==> src/rtl/pmu_quota_pkg.sv <==
// Shared definitions for the PMU quota regulator: FSM state encoding and the
// shortest replenishment window the regulator will run.
package pmu_quota_pkg;

    typedef enum logic [1:0] {
        IDLE      = 2'd0,
        REFILL    = 2'd1,
        RUN       = 2'd2,
        THROTTLED = 2'd3
    } quota_reg_state_t;

    localparam int unsigned MIN_PERIOD = 32'd2;

endpackage

==> src/rtl/pmu_period_timer.sv <==
// Loadable down-counter timing one replenishment window; holds at zero and
// holds its value whenever neither load nor dec is asserted.
module pmu_period_timer #(
    parameter int unsigned WIDTH = 32
) (
    input  logic             clk_i,
    input  logic             rst_i,
    input  logic             load_i,
    input  logic [WIDTH-1:0] load_val_i,
    input  logic             dec_i,
    output logic             zero_o
);

    logic [WIDTH-1:0] count_q;
    logic [WIDTH-1:0] count_d;

    // next count: load beats decrement, decrement never wraps below zero
    always_comb begin
        count_d = count_q;
        if (load_i) begin
            count_d = load_val_i;
        end else if (dec_i && (count_q != {WIDTH{1'b0}})) begin
            count_d = count_q - {{(WIDTH-1){1'b0}}, 1'b1};
        end else begin
            count_d = count_q;
        end
    end

    // count register with synchronous reset
    always_ff @(posedge clk_i) begin
        if (rst_i) begin
            count_q <= {WIDTH{1'b0}};
        end else begin
            count_q <= count_d;
        end
    end

    assign zero_o = (count_q == {WIDTH{1'b0}});

endmodule

==> src/rtl/pmu_quota_regulator.sv <==
// Per-core quota regulator: refills the quota monitor every window, throttles
// the core after an overrun, and reports overruns via interrupt and counter.
module pmu_quota_regulator
    import pmu_quota_pkg::*;
#(
    parameter int unsigned REG_WIDTH = 32,
    parameter int unsigned CNT_WIDTH = 16
) (
    input  logic                 clk_i,
    input  logic                 rst_i,
    input  logic                 enable_i,
    input  logic [REG_WIDTH-1:0] period_i,
    input  logic                 intr_quota_i,
    input  logic                 ack_i,
    output logic                 quota_softrst_o,
    output logic                 throttle_o,
    output logic                 intr_o,
    output logic [CNT_WIDTH-1:0] overrun_count_o,
    output logic [1:0]           state_o
);

    localparam logic [REG_WIDTH-1:0] MIN_P   = REG_WIDTH'(MIN_PERIOD);
    localparam logic [CNT_WIDTH-1:0] CNT_MAX = {CNT_WIDTH{1'b1}};

    quota_reg_state_t     state_q, state_d;
    logic                 softrst_q, softrst_d;
    logic                 throttle_q, throttle_d;
    logic                 intr_q, intr_d;
    logic [CNT_WIDTH-1:0] overrun_count_q, overrun_count_d;

    logic                 timer_load_s;
    logic                 timer_dec_s;
    logic                 timer_zero_s;
    logic                 overrun_s;
    logic [REG_WIDTH-1:0] timer_load_val_s;

    // REFILL itself and the zero-count RUN cycle account for MIN_PERIOD cycles
    assign timer_load_val_s = (period_i < MIN_P) ? {REG_WIDTH{1'b0}} : (period_i - MIN_P);

    pmu_period_timer #(
        .WIDTH (REG_WIDTH)
    ) u_timer (
        .clk_i      (clk_i),
        .rst_i      (rst_i),
        .load_i     (timer_load_s),
        .load_val_i (timer_load_val_s),
        .dec_i      (timer_dec_s),
        .zero_o     (timer_zero_s)
    );

    // next-state, timer control and overrun-event detection
    always_comb begin
        state_d      = state_q;
        timer_load_s = 1'b0;
        timer_dec_s  = 1'b0;
        overrun_s    = 1'b0;
        if (!enable_i) begin
            state_d = IDLE;
        end else begin
            case (state_q)
                IDLE: begin
                    state_d = REFILL;
                end
                REFILL: begin
                    timer_load_s = 1'b1;
                    state_d      = RUN;
                end
                RUN: begin
                    if (timer_zero_s) begin
                        // window boundary wins; a late overrun is logged but not throttled
                        state_d   = REFILL;
                        overrun_s = intr_quota_i;
                    end else if (intr_quota_i) begin
                        state_d     = THROTTLED;
                        overrun_s   = 1'b1;
                        timer_dec_s = 1'b1;
                    end else begin
                        timer_dec_s = 1'b1;
                    end
                end
                THROTTLED: begin
                    if (timer_zero_s) begin
                        state_d = REFILL;
                    end else begin
                        timer_dec_s = 1'b1;
                    end
                end
                default: begin
                    state_d = IDLE;
                end
            endcase
        end
    end

    // registered output decode from the next state, sticky interrupt, saturating count
    always_comb begin
        softrst_d       = (state_d == REFILL);
        throttle_d      = (state_d == THROTTLED);
        intr_d          = intr_q;
        overrun_count_d = overrun_count_q;
        if (overrun_s) begin
            intr_d = 1'b1;
        end else if (ack_i) begin
            intr_d = 1'b0;
        end else begin
            intr_d = intr_q;
        end
        if (overrun_s && (overrun_count_q != CNT_MAX)) begin
            overrun_count_d = overrun_count_q + {{(CNT_WIDTH-1){1'b0}}, 1'b1};
        end else begin
            overrun_count_d = overrun_count_q;
        end
    end

    // state and output registers with synchronous reset
    always_ff @(posedge clk_i) begin
        if (rst_i) begin
            state_q         <= IDLE;
            softrst_q       <= 1'b0;
            throttle_q      <= 1'b0;
            intr_q          <= 1'b0;
            overrun_count_q <= {CNT_WIDTH{1'b0}};
        end else begin
            state_q         <= state_d;
            softrst_q       <= softrst_d;
            throttle_q      <= throttle_d;
            intr_q          <= intr_d;
            overrun_count_q <= overrun_count_d;
        end
    end

    assign quota_softrst_o = softrst_q;
    assign throttle_o      = throttle_q;
    assign intr_o          = intr_q;
    assign overrun_count_o = overrun_count_q;
    assign state_o         = state_q;

endmodule

==> config.mk <==
export PLATFORM = ihp-sg13g2
export DESIGN_NAME = pmu_quota_regulator
export DESIGN_NICKNAME = d
export VERILOG_FILES = /design/src/rtl/pmu_quota_pkg.sv /design/src/rtl/pmu_period_timer.sv /design/src/rtl/pmu_quota_regulator.sv
export SDC_FILE = /design/constraint.sdc
export NUM_CORES = 1
export LEC_CHECK = 0
export BUFFER_PORTS_ARGS = -buffer_cell sg13g2_buf_2
export CORE_ASPECT_RATIO = 0.8
export CORE_UTILIZATION = 25
export CTS_CLUSTER_DIAMETER = 100
export DETAILED_ROUTE_END_ITERATION = 7
export GPL_TIMING_DRIVEN = 1
export PLACE_DENSITY = 0.42
export SYNTH_ARGS = -nofsm -noshare
export SYNTH_HDL_FRONTEND = slang
export SYNTH_HIERARCHICAL = 1
export SYNTH_SLANG_ARGS = --single-unit
==> constraint.sdc <==
create_clock -name clk_i -period 2.2 [get_ports clk_i]
set_input_delay 0.44 -clock clk_i [delete_from_list [all_inputs] [get_ports clk_i]]
set_output_delay 0.44 -clock clk_i [all_outputs]
set_load 0.1 [all_outputs]
==> impl_metrics.json, run 1 <==
{
  "syn-mean-instance-area_um2": 14.6,
  "detailroute.wirelength.metal3_um": 8030,
  "syn2layout_area_growth_pct": 17.3,
  "max_clock_freq_ghz": 0.504,
  "worst_hold_path_type": "reg2reg",
  "finalCritPeriodShare": 0.903,
  "tritoncts_num_sinks": 53,
  "detail_route.wirelength_um": 14800,
  "firstDrtPassIters": 4,
  "initial_utilization": 0.255,
  "setup_tns_ns": 0,
  "post_layout_nonfiller_instances": 587,
  "globalRoute.totalOverflow": 0,
  "critical_path_required_ns": 2.26,
  "cts_setup_buffers": 0,
  "postPlaceCellArea_mm2": 0.00758,
  "timing.clock.skew_ns": 0.00568,
  "critPathLaunchType": "flop",
  "drcViolationCount": 0,
  "slew_viol_final": 0,
  "placed_cells_incl_taps": 575,
  "arrival_ns": 2.04,
  "clock-root-buffer": "buf_8",
  "cp_bufs_invs": 2,
  "sw_frac_of_total": 0.200,
  "min_from": "intr_o",
  "path_cells": "or4_1 -> nor3_1 -> nand4_1 -> inv_4 -> nor2b_1 -> and2_1 -> buf_2 -> nand4_1 -> nor4_2 -> mux2_1 -> nor2_1 -> nor3_2",
  "routed-wl-metal4_um": 212,
  "synth_area_mm2": 0.00666,
  "criticalPathCategory": "reg2reg",
  "whs_endpoint": "intr_o",
  "seqPwrFrac": 0.623,
  "gp_congestion": 0.518,
  "insertion_delay_of_the_later_clocked_pin_in_the_worst_skew_pair_ns": 0.18,
  "largest_net_degree_at_the_start_of_global_routing": 9,
  "critPathMaxStageDelay_ns": 0.24,
  "synth.top_cells.by_area": "dfrbpq_1 (39%), nor2_1 (6.1%), a21oi_1 (5.7%)",
  "final-setup-viol-count": 0,
  "synth_seq_cells": 53,
  "postSynthCellCount": 456,
  "power_leakage_nw": 1160,
  "via_count_of_the_first_global_routing_pass": 3681,
  "hold_path_depth": 2,
  "cts_buffers": 9,
  "postLayoutCellArea_mm2": 0.00781,
  "switchingPower_mw": 0.441,
  "wl_per_cell_um": 25.2,
  "postCtsHoldBufs": 0,
  "synth_cell_types": 34,
  "synthesis.yosys.warnings": 4,
  "dieHeight_um": 181,
  "num_rows": 38,
  "internal_power_mw": 1.76,
  "grt_first_pass_wirelength_um": 23300,
  "hold_violations": 0,
  "maxCapViolCount": 0,
  "dieArea_mm2": 0.0394,
  "global_route.usage.total": 0.0511,
  "insertedDiodeCount": 0,
  "clockBufferDepth": 2,
  "antenna_found_initial": 0,
  "cts_tree": "built",
  "dp_hpwl_um": 12000,
  "synth-main-ff-cell": "dfrbpq_1",
  "pwr_density_cell_mw_per_mm2": 282,
  "synth_area_leader_cell": "dfrbpq_1",
  "io-pin-count": 58,
  "nWellTaps": 0,
  "fin_crit_period_ns": 1.99,
  "r2r_end": "u_timer/count_q[29]",
  "io_buffers": 57,
  "status": "finished, final reports clean",
  "cts.htree.levels": 3,
  "worst_setup_hold_path_clk_slew_ns": 0.03,
  "clockPowerShare": 0.251,
  "rrSetupSlack_ns": 0.21,
  "route.layer.metal2.wl_um": 6570,
  "coreArea_mm2": 0.0261,
  "grt_setup_unrepaired": "no",
  "via_per_inst": 5.95,
  "worst_path_max_delay_cell": "nor4_2",
  "synth_largest_type_area_fraction": 0.390,
  "critical_path.reg2reg.startpoint": "u_timer/count_q[15]",
  "cp_top_family": "simple AND/OR/NAND/NOR gates",
  "number_of_max_fanout_violations_in_the_final_report": 0,
  "drt_iter0_markers": 128,
  "power_frac_comb": 0.127,
  "postRouteAntennaNets": 0,
  "fp.dieW_um": 217,
  "finish.net_count": 623,
  "timing.critical_path.mode_cell": "nand4_1",
  "via_count": 3492,
  "timing.critical_path.fanout_max": 8,
  "vdd_ir_drop_max_mv": 2.41,
  "post_cts.resized_instances": 0,
  "slew_headroom": 0.847,
  "tightestPinTransition_ns": 0.384,
  "endpoint_kind": "flop",
  "seq_area_frac_synth": 0.390,
  "reg2reg_depth": 12,
  "drive_gt1_frac": 0.140
}
-- power groups by stage --
stage          Clock (mW)  Combinational [mW]  Sequential [mW]
2_1_floorplan           0               0.179             1.39
3_3_place_gp            0               0.278             1.39
3_5_place_dp            0               0.278             1.39
4_1_cts             0.580               0.280             1.37
5_1_grt             0.616               0.312             1.37
6_report            0.553               0.280             1.37
-- synthesized netlist by cell type (2+ instances only) --
cell / number
nor2_1: 56
dfrbpq_1: 53
a21oi_1: 42
o21ai_1: 38
nand2_1: 25
inv_1: 23
nor3_1: 22
xnor2_1: 19
nor4_1: 17
nand3_1: 16
xor2_1: 15
buf_1: 14
nor2b_1: 13
nand4_1: 12
nand2b_1: 11
a221oi_1: 10
mux2_1: 9
and2_1: 8
nor4_2: 8
or4_1: 8
or2_1: 6
and3_1: 4
and4_1: 4
nand3b_1: 4
buf_8: 3
or3_1: 3
a21o_1: 2
buf_4: 2
nor2b_2: 2
nor3_2: 2
tiehi: 2
-- final cells by class --
class                           instances  area (µm²)
Clock buffer                            9         212
Clock inverter                          3        16.3
Fill cell                            1836       18300
Inverter                               24         136
Multi-Input combinational cell        357        3700
Sequential cell                        53        2600
Tie cell                               53         385
Timing Repair Buffer                   88         762
-- layer usage --
layer,part of all wire,vias to the layer above,GRT usage
Metal1,-,1863,-
Metal2,0.44,1595,0.106
Metal3,0.54,34,0.0984
Metal4,0.014,0,0.000336
Metal5,0,-,0
-- worst max path at each step --
stage                   startpoint             endpoint  slack (ns)  depth (start not counted)
5_1_grt        u_timer/count_q[15]  u_timer/count_q[29]       0.004                         12
3_3_place_gp          period_i[10]  u_timer/count_q[12]        0.22                         10
6_report       u_timer/count_q[15]  u_timer/count_q[29]        0.21                         12
4_1_cts        u_timer/count_q[15]  u_timer/count_q[29]        0.20                         12
2_1_floorplan          period_i[2]  u_timer/count_q[18]        0.37                         10
3_5_place_dp          period_i[10]  u_timer/count_q[12]        0.18                         10
-- tightest hold or removal path, stage by stage, from the launching register on --
cell and delay (ns):
dfrbpq_1 0.17, nand2b_1 0.04, a21oi_1 0.05
-- cell usage in the layout (no fill, tap or decap), types with 3 or more instances in the layout --
cell type,synthesis,final
and4_1,4,4
nand2b_1,11,11
or3_1,3,3
buf_2,1,59
inv_1,23,26
xnor2_1,19,19
nor3_1,22,22
mux2_1,9,9
buf_1,14,28
nor2b_1,13,13
and2_1,8,8
nand2_1,25,25
buf_8,3,10
or2_1,6,6
nor4_2,8,8
xor2_1,15,15
a221oi_1,10,10
or4_1,8,8
o21ai_1,38,38
nor2_1,56,56
nand4_1,12,12
dfrbpq_1,53,53
a21oi_1,42,42
nor4_1,17,17
nand3b_1,4,4
tiehi,2,53
and3_1,4,4
nand3_1,16,16
-- registers in the layout, summed over array words and instances, names as in the netlist --
signal and count:
intr_o 1, overrun_count_o 16, u_timer/count_q 32, quota_softrst_o 1
state_o 2, throttle_o 1
-- logic make-up after synthesis --
kind of cell | Yosys count | share of synthesized area
buf+inv | 44 | 0.0520
xor+xnor | 34 | 0.0741
simple gates | 221 | 0.321
other cells | 2 | 0.00218
compound gates | 93 | 0.136
flops | 53 | 0.390
mux | 9 | 0.0245
-- stage by stage --
| stage | utilization | power [mW] | setup slack [ns] | hold slack (ns) |
|---|---|---|---|---|
| 3_3_place_gp | 0.290 | 1.66 | 0.223 | 0.298 |
| 3_5_place_dp | 0.290 | 1.66 | 0.178 | 0.300 |
| 2_1_floorplan | - | 1.57 | 0.368 | 0.286 |
| 6_report | 0.299 | 2.20 | 0.214 | 0.310 |
| 4_1_cts | 0.299 | 2.23 | 0.199 | 0.311 |
| 5_1_grt | 0.299 | 2.30 | 0.00408 | 0.338 |
(Power assumes the default switching activity.)
==> run 2: changes to the inputs <==
--- a/config.mk
+++ b/config.mk
@@ -14,5 +14,4 @@
 export PLACE_DENSITY = 0.42
 export SYNTH_ARGS = -nofsm -noshare
 export SYNTH_HDL_FRONTEND = slang
-export SYNTH_HIERARCHICAL = 1
 export SYNTH_SLANG_ARGS = --single-unit
==> impl_metrics.json, run 2 <==
{
  "status": "finished, final reports clean",
  "synthesis.yosys.warnings": 1,
  "number_of_max_fanout_violations_in_the_final_report": 0,
  "arrival_ns": 1.84,
  "total_power_mw": 2.54,
  "num_rows": 38,
  "max_clock_freq_ghz": 0.561,
  "r2r_end": "u_timer.count_q[0]",
  "largest_net_degree_at_the_start_of_global_routing": 9,
  "cts_setup_buffers": 0,
  "via_count": 3676,
  "worst_path_max_delay_cell": "nand4_1",
  "whs_endpoint": "intr_o",
  "via_count_of_the_first_global_routing_pass": 3849,
  "multi_input_area_mm2": 0.00380,
  "io_buffers": 57,
  "cp_top_family": "simple AND/OR/NAND/NOR gates",
  "hold_violations": 0,
  "finish.net_count": 624,
  "synth.top_cells.by_area": "dfrbpq_1 (38%), o21ai_1 (6.8%), nor2_1 (4.2%)",
  "layout.cells.most_common_list": "buf_2 (58), dfrbpq_1 (53), tiehi (53), o21ai_1 (51), nor2_1 (39)",
  "pwr_density_cell_mw_per_mm2": 325,
  "drt_iter0_markers": 195,
  "grt_first_pass_wirelength_um": 26100,
  "synth_area_mm2": 0.00677,
  "fp.dieW_um": 219,
  "regArea_mm2": 0.00260,
  "clock-root-buffer": "buf_8",
  "min_from": "intr_o",
  "cts.htree.levels": 3,
  "regMostFlops": "u_timer.count_q",
  "via_per_inst": 6.25,
  "detailroute.wirelength.metal3_um": 7980,
  "cts_tree": "built",
  "coreArea_mm2": 0.0263,
  "global_route.usage.total": 0.0576,
  "detail_route.wirelength_um": 17000,
  "cts_buffers": 9,
  "postCtsHoldBufs": 0,
  "dieHeight_um": 182,
  "post_cts.resized_instances": 0,
  "postRouteAntennaNets": 0,
  "critPathLaunchType": "flop",
  "finalCritPeriodShare": 0.810,
  "dp_hpwl_um": 13700,
  "critPathMaxStageDelay_ns": 0.40,
  "fin_worst_hold_slack_ns": 0.303,
  "globalRoute.totalOverflow": 0,
  "insertion_delay_of_the_later_clocked_pin_in_the_worst_skew_pair_ns": 0.18,
  "critical_path_required_ns": 2.26,
  "synth-main-ff-cell": "dfrbpq_1",
  "endpoint_kind": "flop",
  "timing.critical_path.fanout_max": 8,
  "post_layout_util": 0.297,
  "synth_area_leader_cell": "dfrbpq_1",
  "post_layout_nonfiller_instances": 588,
  "timing.clock.skew_ns": 0.00428,
  "slew_viol_final": 0,
  "postSynthCellCount": 470,
  "setup_tns_ns": 0,
  "largest_register_ffs": 32,
  "routed-wl-metal4_um": 248,
  "vdd_ir_drop_max_mv": 2.84,
  "io-pin-count": 58,
  "nWellTaps": 0,
  "gp_congestion": 0.490,
  "criticalPathCategory": "reg2reg",
  "filler_cell_count": 1854,
  "wl_per_cell_um": 28.9,
  "synth_commonest_cells": "dfrbpq_1 (53), o21ai_1 (51), nor2_1 (39)",
  "final_common_cell": "buf_2",
  "critical_path.reg2reg.startpoint": "u_timer.count_q[8]",
  "reg2reg_depth": 7,
  "hold_path_depth": 2,
  "route.layer.metal2.wl_um": 8780,
  "maxCapViolCount": 0,
  "slew_headroom": 0.817,
  "power_leakage_nw": 1170,
  "initial_utilization": 0.257,
  "drcViolationCount": 0,
  "synth_largest_type_area_fraction": 0.383,
  "antenna_found_initial": 0,
  "firstDrtPassIters": 4,
  "insertedDiodeCount": 0,
  "rrSetupSlack_ns": 0.42,
  "syn-mean-instance-area_um2": 14.4,
  "synth_seq_cells": 53,
  "seq_area_frac_synth": 0.383,
  "syn2layout_area_growth_pct": 15.4,
  "drive_gt1_frac": 0.138,
  "clockBufferDepth": 2,
  "most_frequently_used_cell_type_in_the_post_synthesis_netlist": "dfrbpq_1",
  "synth_cell_types": 35,
  "placed_cells_incl_taps": 576,
  "final-setup-viol-count": 0,
  "grt_setup_unrepaired": "no",
  "path_cells": "nor3_1 -> nand4_1 -> or2_1 -> o21ai_1 -> buf_1 -> nand4_1 -> nand3_1",
  "worst_hold_path_type": "reg2reg",
  "dieArea_mm2": 0.0399,
  "tightestPinTransition_ns": 0.459,
  "fin_crit_period_ns": 1.78,
  "worst_setup_hold_path_clk_slew_ns": 0.04,
  "tritoncts_num_sinks": 53,
  "timing.critical_path.mode_cell": "nand4_1",
  "cp_bufs_invs": 1
}
## run 2: worst min-delay path: stages, from the launching register on
cell and delay [ns]:
dfrbpq_1 0.17, nand2b_1 0.04, a21oi_1 0.05
## run 2: final cells by class
| cell class | count | area share |
|---|---|---|
| clock inverters | 3 | 0.00209 |
| multi-input cells | 370 | 0.486 |
| flip-flops and latches | 53 | 0.332 |
| clock buffers | 9 | 0.0272 |
| tie cells | 53 | 0.0492 |
| repair buffers | 85 | 0.0924 |
| inverters | 15 | 0.0107 |
## run 2: worst max-delay path by stage
| stage | start | to | cells after the start |
|---|---|---|---|
| final | u_timer.count_q[8] | u_timer.count_q[0] | 7 |
| after global routing | u_timer.count_q[8] | u_timer.count_q[15] | 7 |
| after CTS | u_timer.count_q[8] | u_timer.count_q[0] | 7 |
| after detailed placement | period_i[1] | u_timer.count_q[22] | 8 |
| after global placement | period_i[1] | u_timer.count_q[22] | 8 |
| after floorplan | state_o[1] | overrun_count_o[13] | 7 |
## run 2: metrics by stage
| stage | worst slack, ns | area (µm²) |
|---|---|---|
| 2_1_floorplan | 0.600 | 7150 |
| 3_3_place_gp | 0.200 | 7590 |
| 3_5_place_dp | 0.230 | 7590 |
| 4_1_cts | 0.422 | 7810 |
| 5_1_grt | 0.237 | 7810 |
| 6_report | 0.418 | 7810 |
## run 2: power by group
group / total, mW / switching, mW / internal [mW]
Clock: 0.574 / 0.267 / 0.306
Combinational: 0.565 / 0.360 / 0.205
Sequential: 1.40 / 0.0335 / 1.37
Total: 2.54 / 0.660 / 1.88
## run 2: kinds of logic after synthesis
| family | Yosys count | share of synthesized area |
|---|---|---|
| AOI/OAI and AO/OA | 94 | 0.133 |
| xor gates and xnor gates | 35 | 0.0750 |
| buffers and inverters | 46 | 0.0544 |
| DFF | 53 | 0.383 |
| muxes | 4 | 0.0107 |
| other | 1 | 0.00107 |
| and+or+nand+nor | 237 | 0.342 |
## run 2: metal layers
layer	part of all wire	GRT usage	vias to the layer above
Metal5	0.00059	0	-
Metal4	0.015	0.00110	2
Metal3	0.47	0.0995	59
Metal2	0.52	0.133	1721
Metal1	-	-	1894
==> run 3: changes to the inputs <==
--- a/config.mk
+++ b/config.mk
@@ -5,6 +5,7 @@
 export SDC_FILE = /design/constraint.sdc
 export NUM_CORES = 1
 export LEC_CHECK = 0
+export ABC_AREA = 1
 export BUFFER_PORTS_ARGS = -buffer_cell sg13g2_buf_2
 export CORE_ASPECT_RATIO = 0.8
 export CORE_UTILIZATION = 25
==> constraint.sdc (replaced) <==
create_clock -name clk_i -period 1.9 [get_ports clk_i]
set_input_delay 0.38 -clock clk_i [delete_from_list [all_inputs] [get_ports clk_i]]
set_output_delay 0.38 -clock clk_i [all_outputs]
set_load 0.1 [all_outputs]
==> impl_metrics.json, run 3 <==
{
  "largest_net_degree_at_the_start_of_global_routing": 9,
  "io-pin-count": 58,
  "cts_tree": "built",
  "drt_iter0_markers": 198,
  "insertion_delay_of_the_later_clocked_pin_in_the_worst_skew_pair_ns": 0.18,
  "num_rows": 39,
  "drcViolationCount": 0,
  "gp_congestion": 0.481,
  "placed_cells_incl_taps": 798,
  "cts.htree.levels": 3,
  "regMostFlops": "u_timer.count_q",
  "timing.clock.skew_ns": 0.00693,
  "firstDrtPassIters": 4,
  "layout.cells.most_common_list": "buf_1 (169), inv_1 (77), nand2_1 (74), nor2_1 (70), nand3_1 (69)",
  "grt_util_metal3": 0.0966,
  "power_leakage_nw": 1150,
  "via_per_inst": 4.93,
  "cts_buffers": 9,
  "hold_violations": 0,
  "critPathLaunch": "period_i[2]",
  "gr-usage-metal4": 0.00140,
  "endpoint_kind": "flop",
  "post_layout_nonfiller_instances": 887,
  "grt_setup_unrepaired": "yes",
  "postSynthCellCount": 597,
  "antenna_found_initial": 0,
  "violations": "negative setup slack",
  "grt_most_used_layer": "Metal2",
  "reg2reg_depth": 19,
  "postCtsHoldBufs": 0,
  "postLayoutCellArea_mm2": 0.0101,
  "io_buffers": 57,
  "number_of_max_fanout_violations_in_the_final_report": 0,
  "dieHeight_um": 187,
  "largest_register_ffs": 32,
  "syn-mean-instance-area_um2": 12.1,
  "critPathMaxStageDelay_ns": 0.12,
  "dieArea_mm2": 0.0421,
  "grt_first_pass_wirelength_um": 28200,
  "final-setup-viol-count": 51,
  "timing.critical_path.fanout_max": 3,
  "setup_tns_ns": -14.41,
  "worst_path_max_delay_cell": "nand4_1",
  "globalRoute.totalOverflow": 0,
  "fin_worst_hold_slack_ns": 0.308,
  "post_layout_util": 0.363,
  "synth_compound_area_frac": 0.0660,
  "postRouteAntennaNets": 0,
  "via_count_of_the_first_global_routing_pass": 4651,
  "postPlaceCellArea_mm2": 0.00895,
  "finalCritPeriodShare": 1.25,
  "via_count": 4369,
  "timing.critical_path.mode_cell": "buf_1",
  "most_frequently_used_cell_type_in_the_post_synthesis_netlist": "nor2_1",
  "synth_commonest_cells": "nor2_1 (112), inv_1 (84), nand2_1 (75)",
  "critPathLaunchType": "input port",
  "global_route.usage.total": 0.0579,
  "critical_path.endpoint": "u_timer.count_q[6]",
  "status": "finished, violations left",
  "fp.dieW_um": 225,
  "synth_largest_type_area_fraction": 0.359,
  "wl_per_cell_um": 19.6,
  "coreArea_mm2": 0.0280,
  "hold_path_depth": 2,
  "total_power_mw": 2.87,
  "synth_comb_area_leader": "simple AND/OR/NAND/NOR gates",
  "tritoncts_num_sinks": 53,
  "max_clock_freq_ghz": 0.421,
  "synth_cell_types": 26,
  "synth_simple_gate_area_share": 0.430,
  "detail_route.wirelength_um": 17400,
  "final_common_cell": "buf_1",
  "synth.area.mux_share": 0,
  "finish.net_count": 919,
  "slew_headroom": 0.887,
  "preCtsSetupSlack_ns": -0.621,
  "clock-root-buffer": "buf_8",
  "clockBufferDepth": 2,
  "critical_path_required_ns": 1.96,
  "drive_gt1_frac": 0.256,
  "syn2layout_area_growth_pct": 40.1,
  "fin_crit_period_ns": 2.37,
  "synth_area_leader_cell": "dfrbpq_1",
  "global_route.usage.metal2": 0.139,
  "insertedDiodeCount": 0,
  "slew_viol_final": 0,
  "dp_hpwl_um": 13300,
  "synth.top_cells.by_area": "dfrbpq_1 (36%), nor2_1 (11%), nand3_1 (8.7%)",
  "criticalPathCategory": "in2reg",
  "pwr_density_cell_mw_per_mm2": 283,
  "worst_setup_hold_path_clk_slew_ns": 0.04,
  "critical_path.reg2reg.startpoint": "u_timer.count_q[0]",
  "synth_area_mm2": 0.00723,
  "yosys.area_share.xor_xnor": 0.0381,
  "arrival_ns": 2.44,
  "nWellTaps": 0,
  "seq_area_frac_synth": 0.359,
  "synth_seq_cells": 53,
  "final.setup.worst_slack_ns": -0.473,
  "filler_cell_count": 1918,
  "synth-main-ff-cell": "dfrbpq_1",
  "initial_utilization": 0.259,
  "maxCapViolCount": 0,
  "r2r_end": "u_timer.count_q[25]",
  "synthesis.yosys.warnings": 1,
  "tightestPinTransition_ns": 0.283,
  "rrSetupSlack_ns": -0.33,
  "vdd_ir_drop_max_mv": 5.23,
  "worst_hold_path_type": "reg2reg"
}
run 3: cell count changes after synthesis, moves of 12 or more:
cell     change
nand3_1     +44
a22oi_1     -12
nor2_1      +73
xor2_1      -16
inv_1       +70
nand2_1     +45
or2_1       -14
nand2_2     +21
nor2_2      +20
o21ai_1     -16
nor4_1      -16
and2_1      -12
run 3: repair_timing:
item,in CTS,in global routing
setup endpoints to repair,51,52
gates resized for setup,50,33
setup buffers,82,10
pin swaps,33,24
run 3: cell type report:
cell class,instances,area (µm²),share of cell area
Multi-Input combinational cell,432,4160,0.410
Sequential cell,53,2610,0.257
Timing Repair Buffer,249,2250,0.222
Inverter,84,479,0.0473
Tie cell,53,385,0.0380
Clock buffer,13,241,0.0238
Clock inverter,3,16.3,0.00161
run 3: kinds of logic (layout without fill, tap and decap cells):
group,count (synthesis),count (layout)
xor gates and xnor gates,19,19
other,1,53
DFF,53,53
AOI/OAI and AO/OA,52,52
and+or+nand+nor,361,361
buffers and inverters,111,349
run 3: report_power, final:
| group | switching, mW | total (mW) | internal, mW |
|---|---|---|---|
| combinational | 0.335 | 0.591 | 0.256 |
| sequential | 0.0161 | 1.59 | 1.57 |
| clock | 0.310 | 0.689 | 0.378 |
run 3: worst min-delay path by stage:
stage | start | endpoint | slack [ns]
6_report | intr_o | intr_o | 0.31
5_1_grt | intr_o | intr_o | 0.32
4_1_cts | intr_o | intr_o | 0.31
3_5_place_dp | intr_o | intr_o | 0.30
3_3_place_gp | intr_o | intr_o | 0.30
2_1_floorplan | u_timer.count_q[31] | u_timer.count_q[31] | 0.29
run 3: metal layers:
layer,up-vias,wire length (µm)
Metal3,58,7890
Metal4,0,278
Metal1,2450,-
Metal5,-,0
Metal2,1861,9190
run 3: worst max-delay path, delay by kind of cell:
kind	cells	cell delay, ns
buffers and inverters	23	1.51
AND/OR/NAND/NOR	6	0.45
XOR/XNOR	1	0.08
